--- config.mk ---
export PLATFORM = asap7
export DESIGN_NAME = fp_add_pipe
export DESIGN_NICKNAME = d
export VERILOG_FILES = /design/src/rtl/fp_add_pipe.sv
export SDC_FILE = /design/constraint.sdc
export NUM_CORES = 1
export LEC_CHECK = 0
export ABC_AREA = 0
export BUFFER_PORTS_ARGS = -buffer_cell BUFx2_ASAP7_75t_R
export CORE_UTILIZATION = 35
export CORNER = TC
export DETAILED_ROUTE_END_ITERATION = 7
export PLACE_DENSITY = 0.62
export SLEW_MARGIN = 20
export SYNTH_ARGS = -nofsm -noshare
export SYNTH_HDL_FRONTEND = slang
export SYNTH_SLANG_ARGS = --single-unit
--- constraint.sdc ---
# times in ps, capacitances in fF
create_clock -name clk -period 933 [get_ports clk]
set_input_delay 46.65 -clock clk [delete_from_list [all_inputs] [get_ports clk]]
set_output_delay 46.65 -clock clk [all_outputs]
set_load 1 [all_outputs]
--- src/rtl/fp_add_pipe.sv ---
// fp_add_pipe: three-stage pipelined floating-point adder/subtractor.
//   Format is {sign, E-bit exponent, M-bit mantissa}. Rounding is
//   round-to-nearest-even. NaN, inf and signed zero are handled, and the
//   invalid/overflow/underflow/inexact flags are produced.
//   Stage 1 classifies and orders the operands, stage 2 aligns, adds and
//   counts leading zeros, and stage 3 normalizes, rounds and packs.
//   All stages advance together when the output slot is empty or being taken.
// Configuration macro: FP_ADD_SUBNORMAL_EN (defined: gradual underflow;
//   undefined: subnormal inputs read as zero and tiny results flush to zero).
// Ports:
//   clk, rst                    clock, asynchronous active-high reset
//   in_valid_i / in_ready_o     operand handshake
//   sa_i, ea_i, ma_i            operand a
//   sb_i, eb_i, mb_i            operand b
//   sub_i                       1: a - b, 0: a + b
//   out_valid_o / out_ready_i   result handshake
//   s_o, e_o, m_o               result
//   nv_o, of_o, uf_o, nx_o      exception flags, qualified by out_valid_o
module fp_add_pipe #(
  parameter int unsigned E = 8,
  parameter int unsigned M = 7
) (
  input  logic         clk,
  input  logic         rst,
  input  logic         in_valid_i,
  output logic         in_ready_o,
  input  logic         sa_i,
  input  logic [E-1:0] ea_i,
  input  logic [M-1:0] ma_i,
  input  logic         sb_i,
  input  logic [E-1:0] eb_i,
  input  logic [M-1:0] mb_i,
  input  logic         sub_i,
  output logic         out_valid_o,
  input  logic         out_ready_i,
  output logic         s_o,
  output logic [E-1:0] e_o,
  output logic [M-1:0] m_o,
  output logic         nv_o,
  output logic         of_o,
  output logic         uf_o,
  output logic         nx_o
);

  localparam int unsigned EW = E + 2;   // signed exponent / shift width
  localparam int unsigned F  = M + 4;   // hidden, mantissa, guard, round, sticky
  localparam logic signed [EW-1:0] EMAX = EW'((1 << E) - 1);

  logic adv;

  // ---------------- stage 1: classify and swap ----------------
  logic         sbe, a_nan, b_nan, a_inf, b_inf, a_snan, b_snan, swap;
  logic [M:0]   a_sig, b_sig;
  logic [E-1:0] a_exp, b_exp;
  logic [E+M-1:0] a_mag, b_mag;
  logic         s1_valid_d, s1_sign_d, s1_sub_d, s1_nan_d, s1_nv_d, s1_inf_d, s1_infs_d, s1_zs_d;
  logic [E-1:0] s1_ex_d, s1_d_d;
  logic [M:0]   s1_sigx_d, s1_sigy_d;

  always_comb begin
    sbe    = sb_i ^ sub_i;
    a_nan  = (ea_i == '1) && (ma_i != '0);
    b_nan  = (eb_i == '1) && (mb_i != '0);
    a_inf  = (ea_i == '1) && (ma_i == '0);
    b_inf  = (eb_i == '1) && (mb_i == '0);
    a_snan = a_nan & ~ma_i[M-1];
    b_snan = b_nan & ~mb_i[M-1];
`ifdef FP_ADD_SUBNORMAL_EN
    a_sig = {(ea_i != '0), ma_i};
    b_sig = {(eb_i != '0), mb_i};
    a_exp = (ea_i == '0) ? E'(1) : ea_i;
    b_exp = (eb_i == '0) ? E'(1) : eb_i;
    a_mag = {ea_i, ma_i};
    b_mag = {eb_i, mb_i};
`else
    a_sig = (ea_i == '0) ? '0 : {1'b1, ma_i};
    b_sig = (eb_i == '0) ? '0 : {1'b1, mb_i};
    a_exp = ea_i;
    b_exp = eb_i;
    a_mag = (ea_i == '0) ? '0 : {ea_i, ma_i};
    b_mag = (eb_i == '0) ? '0 : {eb_i, mb_i};
`endif
    swap       = b_mag > a_mag;
    s1_valid_d = in_valid_i;
    s1_sign_d  = swap ? sbe : sa_i;
    s1_ex_d    = swap ? b_exp : a_exp;
    s1_d_d     = swap ? (b_exp - a_exp) : (a_exp - b_exp);
    s1_sigx_d  = swap ? b_sig : a_sig;
    s1_sigy_d  = swap ? a_sig : b_sig;
    s1_sub_d   = sa_i ^ sbe;
    s1_nan_d   = a_nan | b_nan | (a_inf & b_inf & (sa_i ^ sbe));
    s1_nv_d    = a_snan | b_snan | (a_inf & b_inf & (sa_i ^ sbe));
    s1_inf_d   = a_inf | b_inf;
    s1_infs_d  = a_inf ? sa_i : sbe;
    s1_zs_d    = sa_i & sbe;
  end

  logic         s1_valid_q, s1_sign_q, s1_sub_q, s1_nan_q, s1_nv_q, s1_inf_q, s1_infs_q, s1_zs_q;
  logic [E-1:0] s1_ex_q, s1_d_q;
  logic [M:0]   s1_sigx_q, s1_sigy_q;

  // ---------------- stage 2: align, add, leading-zero count ----------------
  logic [EW-1:0] d_ext, al_sh;
  logic [F-1:0]  x_ext, y_ext, y_shr, y_lost, y_al;
  logic [F:0]    s2_sum_d;
  logic [EW-1:0] s2_lzc_d;

  always_comb begin
    d_ext  = {2'b00, s1_d_q};
    al_sh  = (d_ext > EW'(M + 3)) ? EW'(M + 3) : d_ext;
    x_ext  = {s1_sigx_q, 3'b000};
    y_ext  = {s1_sigy_q, 3'b000};
    y_shr  = y_ext >> al_sh;
    y_lost = y_ext & ~({F{1'b1}} << al_sh);
    y_al   = {y_shr[F-1:1], y_shr[0] | (|y_lost)};
    s2_sum_d = s1_sub_q ? ({1'b0, x_ext} - {1'b0, y_al}) : ({1'b0, x_ext} + {1'b0, y_al});
    s2_lzc_d = EW'(F);
    for (int unsigned i = 0; i < F; i++) begin
      if (s2_sum_d[i]) s2_lzc_d = EW'(F - 1 - i);
    end
  end

  logic          s2_valid_q, s2_sign_q, s2_nan_q, s2_nv_q, s2_inf_q, s2_infs_q, s2_zs_q;
  logic [E-1:0]  s2_ex_q;
  logic [F:0]    s2_sum_q;
  logic [EW-1:0] s2_lzc_q;

  // ---------------- stage 3: normalize, round, pack ----------------
  logic [EW-1:0]        ex_ext, nsh;
  logic signed [EW-1:0] expn, exp_r;
  logic [F-1:0]         norm;
  logic [M:0]           sig, sig_f;
  logic [M+1:0]         sig_r;
  logic                 g, r, st, rnd, inexact;
  logic                 res_s, res_nv, res_of, res_uf, res_nx;
  logic [E-1:0]         res_e;
  logic [M-1:0]         res_m;

  always_comb begin
    ex_ext = {2'b00, s2_ex_q};
    nsh    = s2_lzc_q;
    if (s2_sum_q[F]) begin
      norm = {s2_sum_q[F:2], |s2_sum_q[1:0]};
      expn = $signed(ex_ext + EW'(1));
    end else begin
`ifdef FP_ADD_SUBNORMAL_EN
      // Cancellation below the normal range is exact, so capping the left
      // shift at ex-1 yields the denormalized significand directly.
      if (s2_lzc_q >= ex_ext) nsh = ex_ext - EW'(1);
`endif
      norm = s2_sum_q[F-1:0] << nsh;
      expn = $signed(ex_ext - nsh);
    end
    sig     = norm[F-1:3];
    g       = norm[2];
    r       = norm[1];
    st      = norm[0];
    inexact = g | r | st;
    rnd     = g & (r | st | sig[0]);
    sig_r   = {1'b0, sig} + {{(M + 1){1'b0}}, rnd};
    if (sig_r[M+1]) begin
      sig_f = sig_r[M+1:1];
      exp_r = expn + EW'(1);
    end else begin
      sig_f = sig_r[M:0];
      exp_r = expn;
    end

    res_s  = s2_sign_q;
    res_e  = sig_f[M] ? exp_r[E-1:0] : '0;
    res_m  = sig_f[M-1:0];
    res_nv = 1'b0;
    res_of = 1'b0;
    res_uf = 1'b0;
    res_nx = inexact;
`ifdef FP_ADD_SUBNORMAL_EN
    res_uf = ~norm[F-1] & inexact;
`endif
    if (s2_nan_q) begin
      res_s  = 1'b0;
      res_e  = '1;
      res_m  = {1'b1, {(M - 1){1'b0}}};
      res_nv = s2_nv_q;
      res_uf = 1'b0;
      res_nx = 1'b0;
    end else if (s2_inf_q) begin
      res_s  = s2_infs_q;
      res_e  = '1;
      res_m  = '0;
      res_uf = 1'b0;
      res_nx = 1'b0;
    end else if (s2_sum_q == '0) begin
      res_s  = s2_zs_q;
      res_e  = '0;
      res_m  = '0;
      res_uf = 1'b0;
      res_nx = 1'b0;
    end else if (exp_r >= EMAX) begin
      res_e  = '1;
      res_m  = '0;
      res_of = 1'b1;
      res_uf = 1'b0;
      res_nx = 1'b1;
`ifndef FP_ADD_SUBNORMAL_EN
    end else if (exp_r[EW-1] || exp_r == '0) begin
      res_e  = '0;
      res_m  = '0;
      res_uf = 1'b1;
      res_nx = 1'b1;
`endif
    end
  end

  logic         out_valid_q, out_s_q, out_nv_q, out_of_q, out_uf_q, out_nx_q;
  logic [E-1:0] out_e_q;
  logic [M-1:0] out_m_q;

  assign adv        = ~out_valid_q | out_ready_i;
  assign in_ready_o = adv;

  always_ff @(posedge clk or posedge rst) begin
    if (rst) begin
      s1_valid_q <= 1'b0; s1_sign_q <= 1'b0; s1_sub_q <= 1'b0; s1_nan_q <= 1'b0;
      s1_nv_q <= 1'b0; s1_inf_q <= 1'b0; s1_infs_q <= 1'b0; s1_zs_q <= 1'b0;
      s1_ex_q <= '0; s1_d_q <= '0; s1_sigx_q <= '0; s1_sigy_q <= '0;
      s2_valid_q <= 1'b0; s2_sign_q <= 1'b0; s2_nan_q <= 1'b0; s2_nv_q <= 1'b0;
      s2_inf_q <= 1'b0; s2_infs_q <= 1'b0; s2_zs_q <= 1'b0;
      s2_ex_q <= '0; s2_sum_q <= '0; s2_lzc_q <= '0;
      out_valid_q <= 1'b0; out_s_q <= 1'b0; out_e_q <= '0; out_m_q <= '0;
      out_nv_q <= 1'b0; out_of_q <= 1'b0; out_uf_q <= 1'b0; out_nx_q <= 1'b0;
    end else if (adv) begin
      s1_valid_q <= s1_valid_d; s1_sign_q <= s1_sign_d; s1_sub_q <= s1_sub_d;
      s1_nan_q <= s1_nan_d; s1_nv_q <= s1_nv_d; s1_inf_q <= s1_inf_d;
      s1_infs_q <= s1_infs_d; s1_zs_q <= s1_zs_d;
      s1_ex_q <= s1_ex_d; s1_d_q <= s1_d_d; s1_sigx_q <= s1_sigx_d; s1_sigy_q <= s1_sigy_d;
      s2_valid_q <= s1_valid_q; s2_sign_q <= s1_sign_q; s2_nan_q <= s1_nan_q;
      s2_nv_q <= s1_nv_q; s2_inf_q <= s1_inf_q; s2_infs_q <= s1_infs_q; s2_zs_q <= s1_zs_q;
      s2_ex_q <= s1_ex_q; s2_sum_q <= s2_sum_d; s2_lzc_q <= s2_lzc_d;
      out_valid_q <= s2_valid_q; out_s_q <= res_s; out_e_q <= res_e; out_m_q <= res_m;
      out_nv_q <= res_nv; out_of_q <= res_of; out_uf_q <= res_uf; out_nx_q <= res_nx;
    end
  end

  assign out_valid_o = out_valid_q;
  assign s_o  = out_s_q;
  assign e_o  = out_e_q;
  assign m_o  = out_m_q;
  assign nv_o = out_nv_q;
  assign of_o = out_of_q;
  assign uf_o = out_uf_q;
  assign nx_o = out_nx_q;

endmodule
# After elaboration in Yosys (flattened, before gate mapping)
# Cells that the tools add are included.
# totals
reg_bits	98
in_bits	37
out_inout_bits	22
word_cells	141
# op_classes
n_addsub	8
order_cmp	3
eq_ne	2
n_shift	3
mux	56
bitwise_logic	24
reduce_logical	15
# op_table
op	n
$mux W10	12
$mux W8	14
$mux W7	5
$mux W15	2
$mux W1	21
$eq A8 B8 Y1 const B	2
$logic_not A8 Y1	2
$sub A8 B8 Y8	2
$gt A15 B15 Y1	1
$logic_not A7 Y1	2
$reduce_bool A7 Y1	2
$add A11 B11 Y12	1
$logic_not A12 Y1	1
$mux W12	1
$sub A11 B11 Y12	1
$and A11 B11 Y11	1
$mux W11	1
$not A11 Y11	1
$or A1 B1 Y1	11
$reduce_or A11 Y1	1
$shl A11 B10 Y11	1
$shl A11 B8 Y11 const A	1
$shr A11 B8 Y11	1
$add A10 B2 Y10 const B	1
12 further kinds	23

# Logic depth before layout (Yosys ltp)
# logic_depth
word_depth	20
depth_mapped	17
depth_no_buf	16

# Least setup slack after synthesis
# OpenSTA, ideal clock, no wires.
# synth_path
kind	reg2reg
startpoint	register s2_lzc_q[0], in the netlist nsh[0]
endpoint	register out_e_q[3], in the netlist e_o[3]
setup_time_ps	20.9
arrival_time_ps	508.6
t_required_ps	912.1
setup_slack_ps	403.6
stages_incl_launch_ff	18
n_path_buf	2
period_less_slack_ps	529.4
path_cell_list	DFFASRHQNx1 > BUFx2 > INVx2 > NAND2x1 > FAx1 > FAx1 > XNOR2x2 > AND2x2 > AO21x1 > XNOR2x2 > NOR2x1 > AND3x1 > NAND2x1 > NAND2x1 > AND2x2 > AND3x1 > BUFx2 > OA222x2
# synth_via
elab_chain_len	14
elab_cells_between_ends	20
classes_between	add/sub (3); order compare (1); shift (1); mux (10); bitwise (3); reduce/logical (2)
# synth_rtl
element	line_no	text
start: declaration	126	logic [EW-1:0] s2_lzc_q;
start signal: assignment	238	s2_ex_q <= s1_ex_q; s2_sum_q <= s2_sum_d; s2_lzc_q <= s2_lzc_d;
parallel branches: the longest is 10 deep, another holds $ge A10 B9 Y1	-	
$mux W8 (*)	198	end else if (exp_r >= EMAX) begin
$mux W8 (*)	192	end else if (s2_sum_q == '0) begin
$mux W8 (*)	186	end else if (s2_inf_q) begin
$mux W8 (*)	179	if (s2_nan_q) begin
end signal: assignment	239	out_valid_q <= s2_valid_q; out_s_q <= res_s; out_e_q <= res_e; out_m_q <= res_m;
end: declaration	215	logic [E-1:0] out_e_q;
# Every way passes the cells marked *.
# A chain may end at the register's enable or synchronous reset.

# Final worst setup path
# layout_path
startpoint	register s2_lzc_q[1], in the netlist nsh[1]
endpoint	register out_e_q[5], in the netlist e_o[5]
# Same word-level chain as after synthesis.

==> qor.csv <==
stage,metric,value,unit
finish,number of fill cells in the layout,1732,
finish,P&R area growth vs syn,9.683,%
cts,clk slew on worst S/H paths,33,ps
yosys,register area share after synthesis,29.69,%
timing,Slew HR,31.14,%
critical_path,nature of the critical path endpoint,flop,
yosys,Synthesis Warnings,1,
yosys,Yosys cell types,49,
route,WL per Instance,2.003,µm
finish,NumNets Final,1059,
place,Placer Congestion,0.5775,
timing,max-slew violation count,0,
yosys,post-synthesis cell count,902,
global_routing,largest net degree at the start of global routing,84,
run,max-cap violations,0,
critical_path,"Arr. time, crit path",685,ps
cts,CTS H-tree depth,3,
yosys,Post-synth ARST share,100.0,%
pwr,Max VDD drop,1290,µV
yosys,Avg Synthesized Cell Area,0.1302,µm²
route,Detail Route Antenna Nets,0,
critical_path,CP required,986,ps
run_status,status,"complete, no violations",
cts,PostCTS Resize Cnt,0,
timing,Setup TNS Final,0,ps
yosys,ys flop type,DFFASRHQNx1,
pwr,Power Density,5257,nW/µm²
timing,final setup margin,300.7,ps
finish,share of layout cells above drive strength 1,34.15,%
yosys,Synth area leaders,"DFFASRHQNx1, NAND2x1, AO21x1, OA211x2, XNOR2x2",
cts,CTS root buf,BUFx4,
floorplan,Die H,20.32,µm
timing,"Hold Violations, Final",0,
floorplan,row cnt,67,
route,routed vias/inst,7.361,
place,Placed Instance Area,126.2,µm²
yosys,complex-gate fraction of the synthesized area,31.37,%
cts,CTS tree,built,
place,IO buf count,58,
timing,RSZ-0062 raised after global routing,false,
cts,clock tree sinks,92,
yosys,adder-cell share of the synthesized area,2.805,%
min_path,hold crit path type,in2reg,
route,WL final,2.322,mm
global_routing,grt ovf,0,
cts,CTS Buffer Depth,2,
cts,Setup Buffers After CTS,0,
pwr,Leakage Power,0.08792,µW
finish,fin area,128.8,µm²
critical_path,crit start category,flop,
floorplan,CORE AREA,330.2,µm²
yosys,synth cell count leaders,"INVx1, DFFASRHQNx1, NAND2x1",
route,drt pass-1 iters,4,
timing,fmax,1.581,GHz
timing,Final setup viols,0,
critical_path,WS Path Type,reg2reg,
route,Initial DRC Count,216,
timing,actual slew at the worst max-slew pin,220.4,ps
floorplan,IO Pins,59,
timing,worst clock skew,7.290,ps
finish,antenna fix cells,0,
yosys,post-synthesis xor/xnor area fraction,7.038,%
critical_path,crit-path max FO,29,
timing,min cycle time layout,632.3,ps
yosys,top-area cell type share of the netlist area,29.69,%
floorplan,Initial Util,35.57,%
place,pre-CTS setup slack,300.9,ps
global_routing,vias in the first global route,7579,
yosys,Post-Syn Area,117.5,µm²
yosys,largest family of logic cells by synthesized area,compound AO/OA/AOI/OAI gates,
cts,TritonCTS buffer count,9,
place,HPWL Detailed,1.834,mm
route,drt drc,0,
yosys,"FF+latch count, synth",92,
global_routing,GRT Overall Usage,6.874,%
floorplan,Die Area,412.9,µm²
yosys,Synth area leader,DFFASRHQNx1,
route,vias,8531,
cts,Worst-Skew Late Latency,70,ps
global_routing,first-pass GRT wire length,3.775,mm
finish,"Core Util, Final",39.02,%
timing,Tcrit/Tclk final,67.77,%
floorplan,die width,20.32,µm
yosys,most common cell in the synthesized netlist,INVx1,
yosys,simple-gate area share of the yosys netlist,22.14,%
[kinds of logic after synthesis]
kind of cell | after synthesis
xor gates and xnor gates | 51
other | 1
adders and majority gates | 24
buffers and inverters | 146
AOI/OAI and AO/OA | 308
and+or+nand+nor | 280
DFF | 92
[metal layers]
metal / track usage (%) / routed length (µm)
M7: 0 / 0
M6: 0 / 0
M5: 1.387 / 37
M4: 1.377 / 142
M3: 13.89 / 1154
M2: 16.71 / 988
[critical path: stages (launching register included)]
cell,delay [ps]
DFFASRHQNx1,157
FAx1,61
FAx1,50
XNOR2x2,44
AND2x2,19
AO21x1,23
XNOR2x2,33
NOR2x1,14
AND3x1,35
NAND2x1,18
NAND2x1,30
AND2x2,28
AND3x1,56
OA222x2,48
[layout by cell type, fill, tap and decap left out, types with 9 or more instances in the layout]
cell          n
OR4x1        14
OAI22x1       9
XNOR2x2      30
AND2x2       54
XOR2x2       15
AO21x1       71
AO221x1      12
AOI21x1      41
OAI21x1      19
DFFASRHQNx1  92
AND4x1       10
OA21x2       43
NOR2x1       28
OR3x1        24
MAJx2        22
OA211x2      48
INVx1        93
BUFx2        61
TIEHIx1      92
AO32x1       18
OR2x2        20
BUFx4         9
AND3x1       34
NAND2x1      76
[timing repair]
| action | 4_1_cts | 5_1_grt |
|---|---|---|
| setup endpoints to repair | 0 | 0 |
| hold buffers | 2 | 1 |
| hold endpoints to repair | 36 | 1 |
[state kept, by name, indices dropped and copies added (netlist names), 4 cells and up]
name,flops
s1_ex_q,8
m_o,7
s1_sigx_q,8
s2_sum_q,12
s2_ex_q,8
s1_sigy_q,8
s1_d_q,8
nsh,4
e_o,8
[metrics by stage]
stage	power, µW	instances	hold WS [ps]
after floorplan	562.3	993	53.22
after global placement	607.0	1140	54.25
after detailed placement	609.2	1140	54.36
after CTS	680.3	1158	2.541
after global routing	706.3	1159	3.775
final	677.2	1159	6.084
[layout make-up]
class | count | area (µm²) | share of cell area, %
multi-input cells | 663 | 74.42 | 57.76
tie cells | 92 | 4.024 | 3.124
clock inverters | 7 | 1.516 | 1.177
inverters | 97 | 4.316 | 3.350
well taps | 134 | 3.907 | 3.033
repair buffers | 65 | 4.855 | 3.769
clock buffers | 9 | 0.9185 | 0.7130
flip-flops and latches | 92 | 34.88 | 27.07
[report_power, final]
part | internal [µW] | switching, µW
registers | 156 | 50.3
logic | 202 | 196
clock network | 23.8 | 49.3
total | 382 | 295
[final timing paths]
check | start | slack, ps | cells after the start | to
max in group asynchronous | rst | 783 | 4 | s1_sigx_q[0]
worst min register to register | s2_valid_q | 49 | 1 | out_valid_o
worst max-delay path | nsh[1] | 301 | 13 | e_o[5]
min in group asynchronous | rst | 8 | 3 | m_o[3]
worst min-delay path | sa_i | 6 | 4 | s1_zs_q
worst max register to register | nsh[1] | 301 | 13 | e_o[5]
No activity file was read; power rests on OpenSTA's default activity.
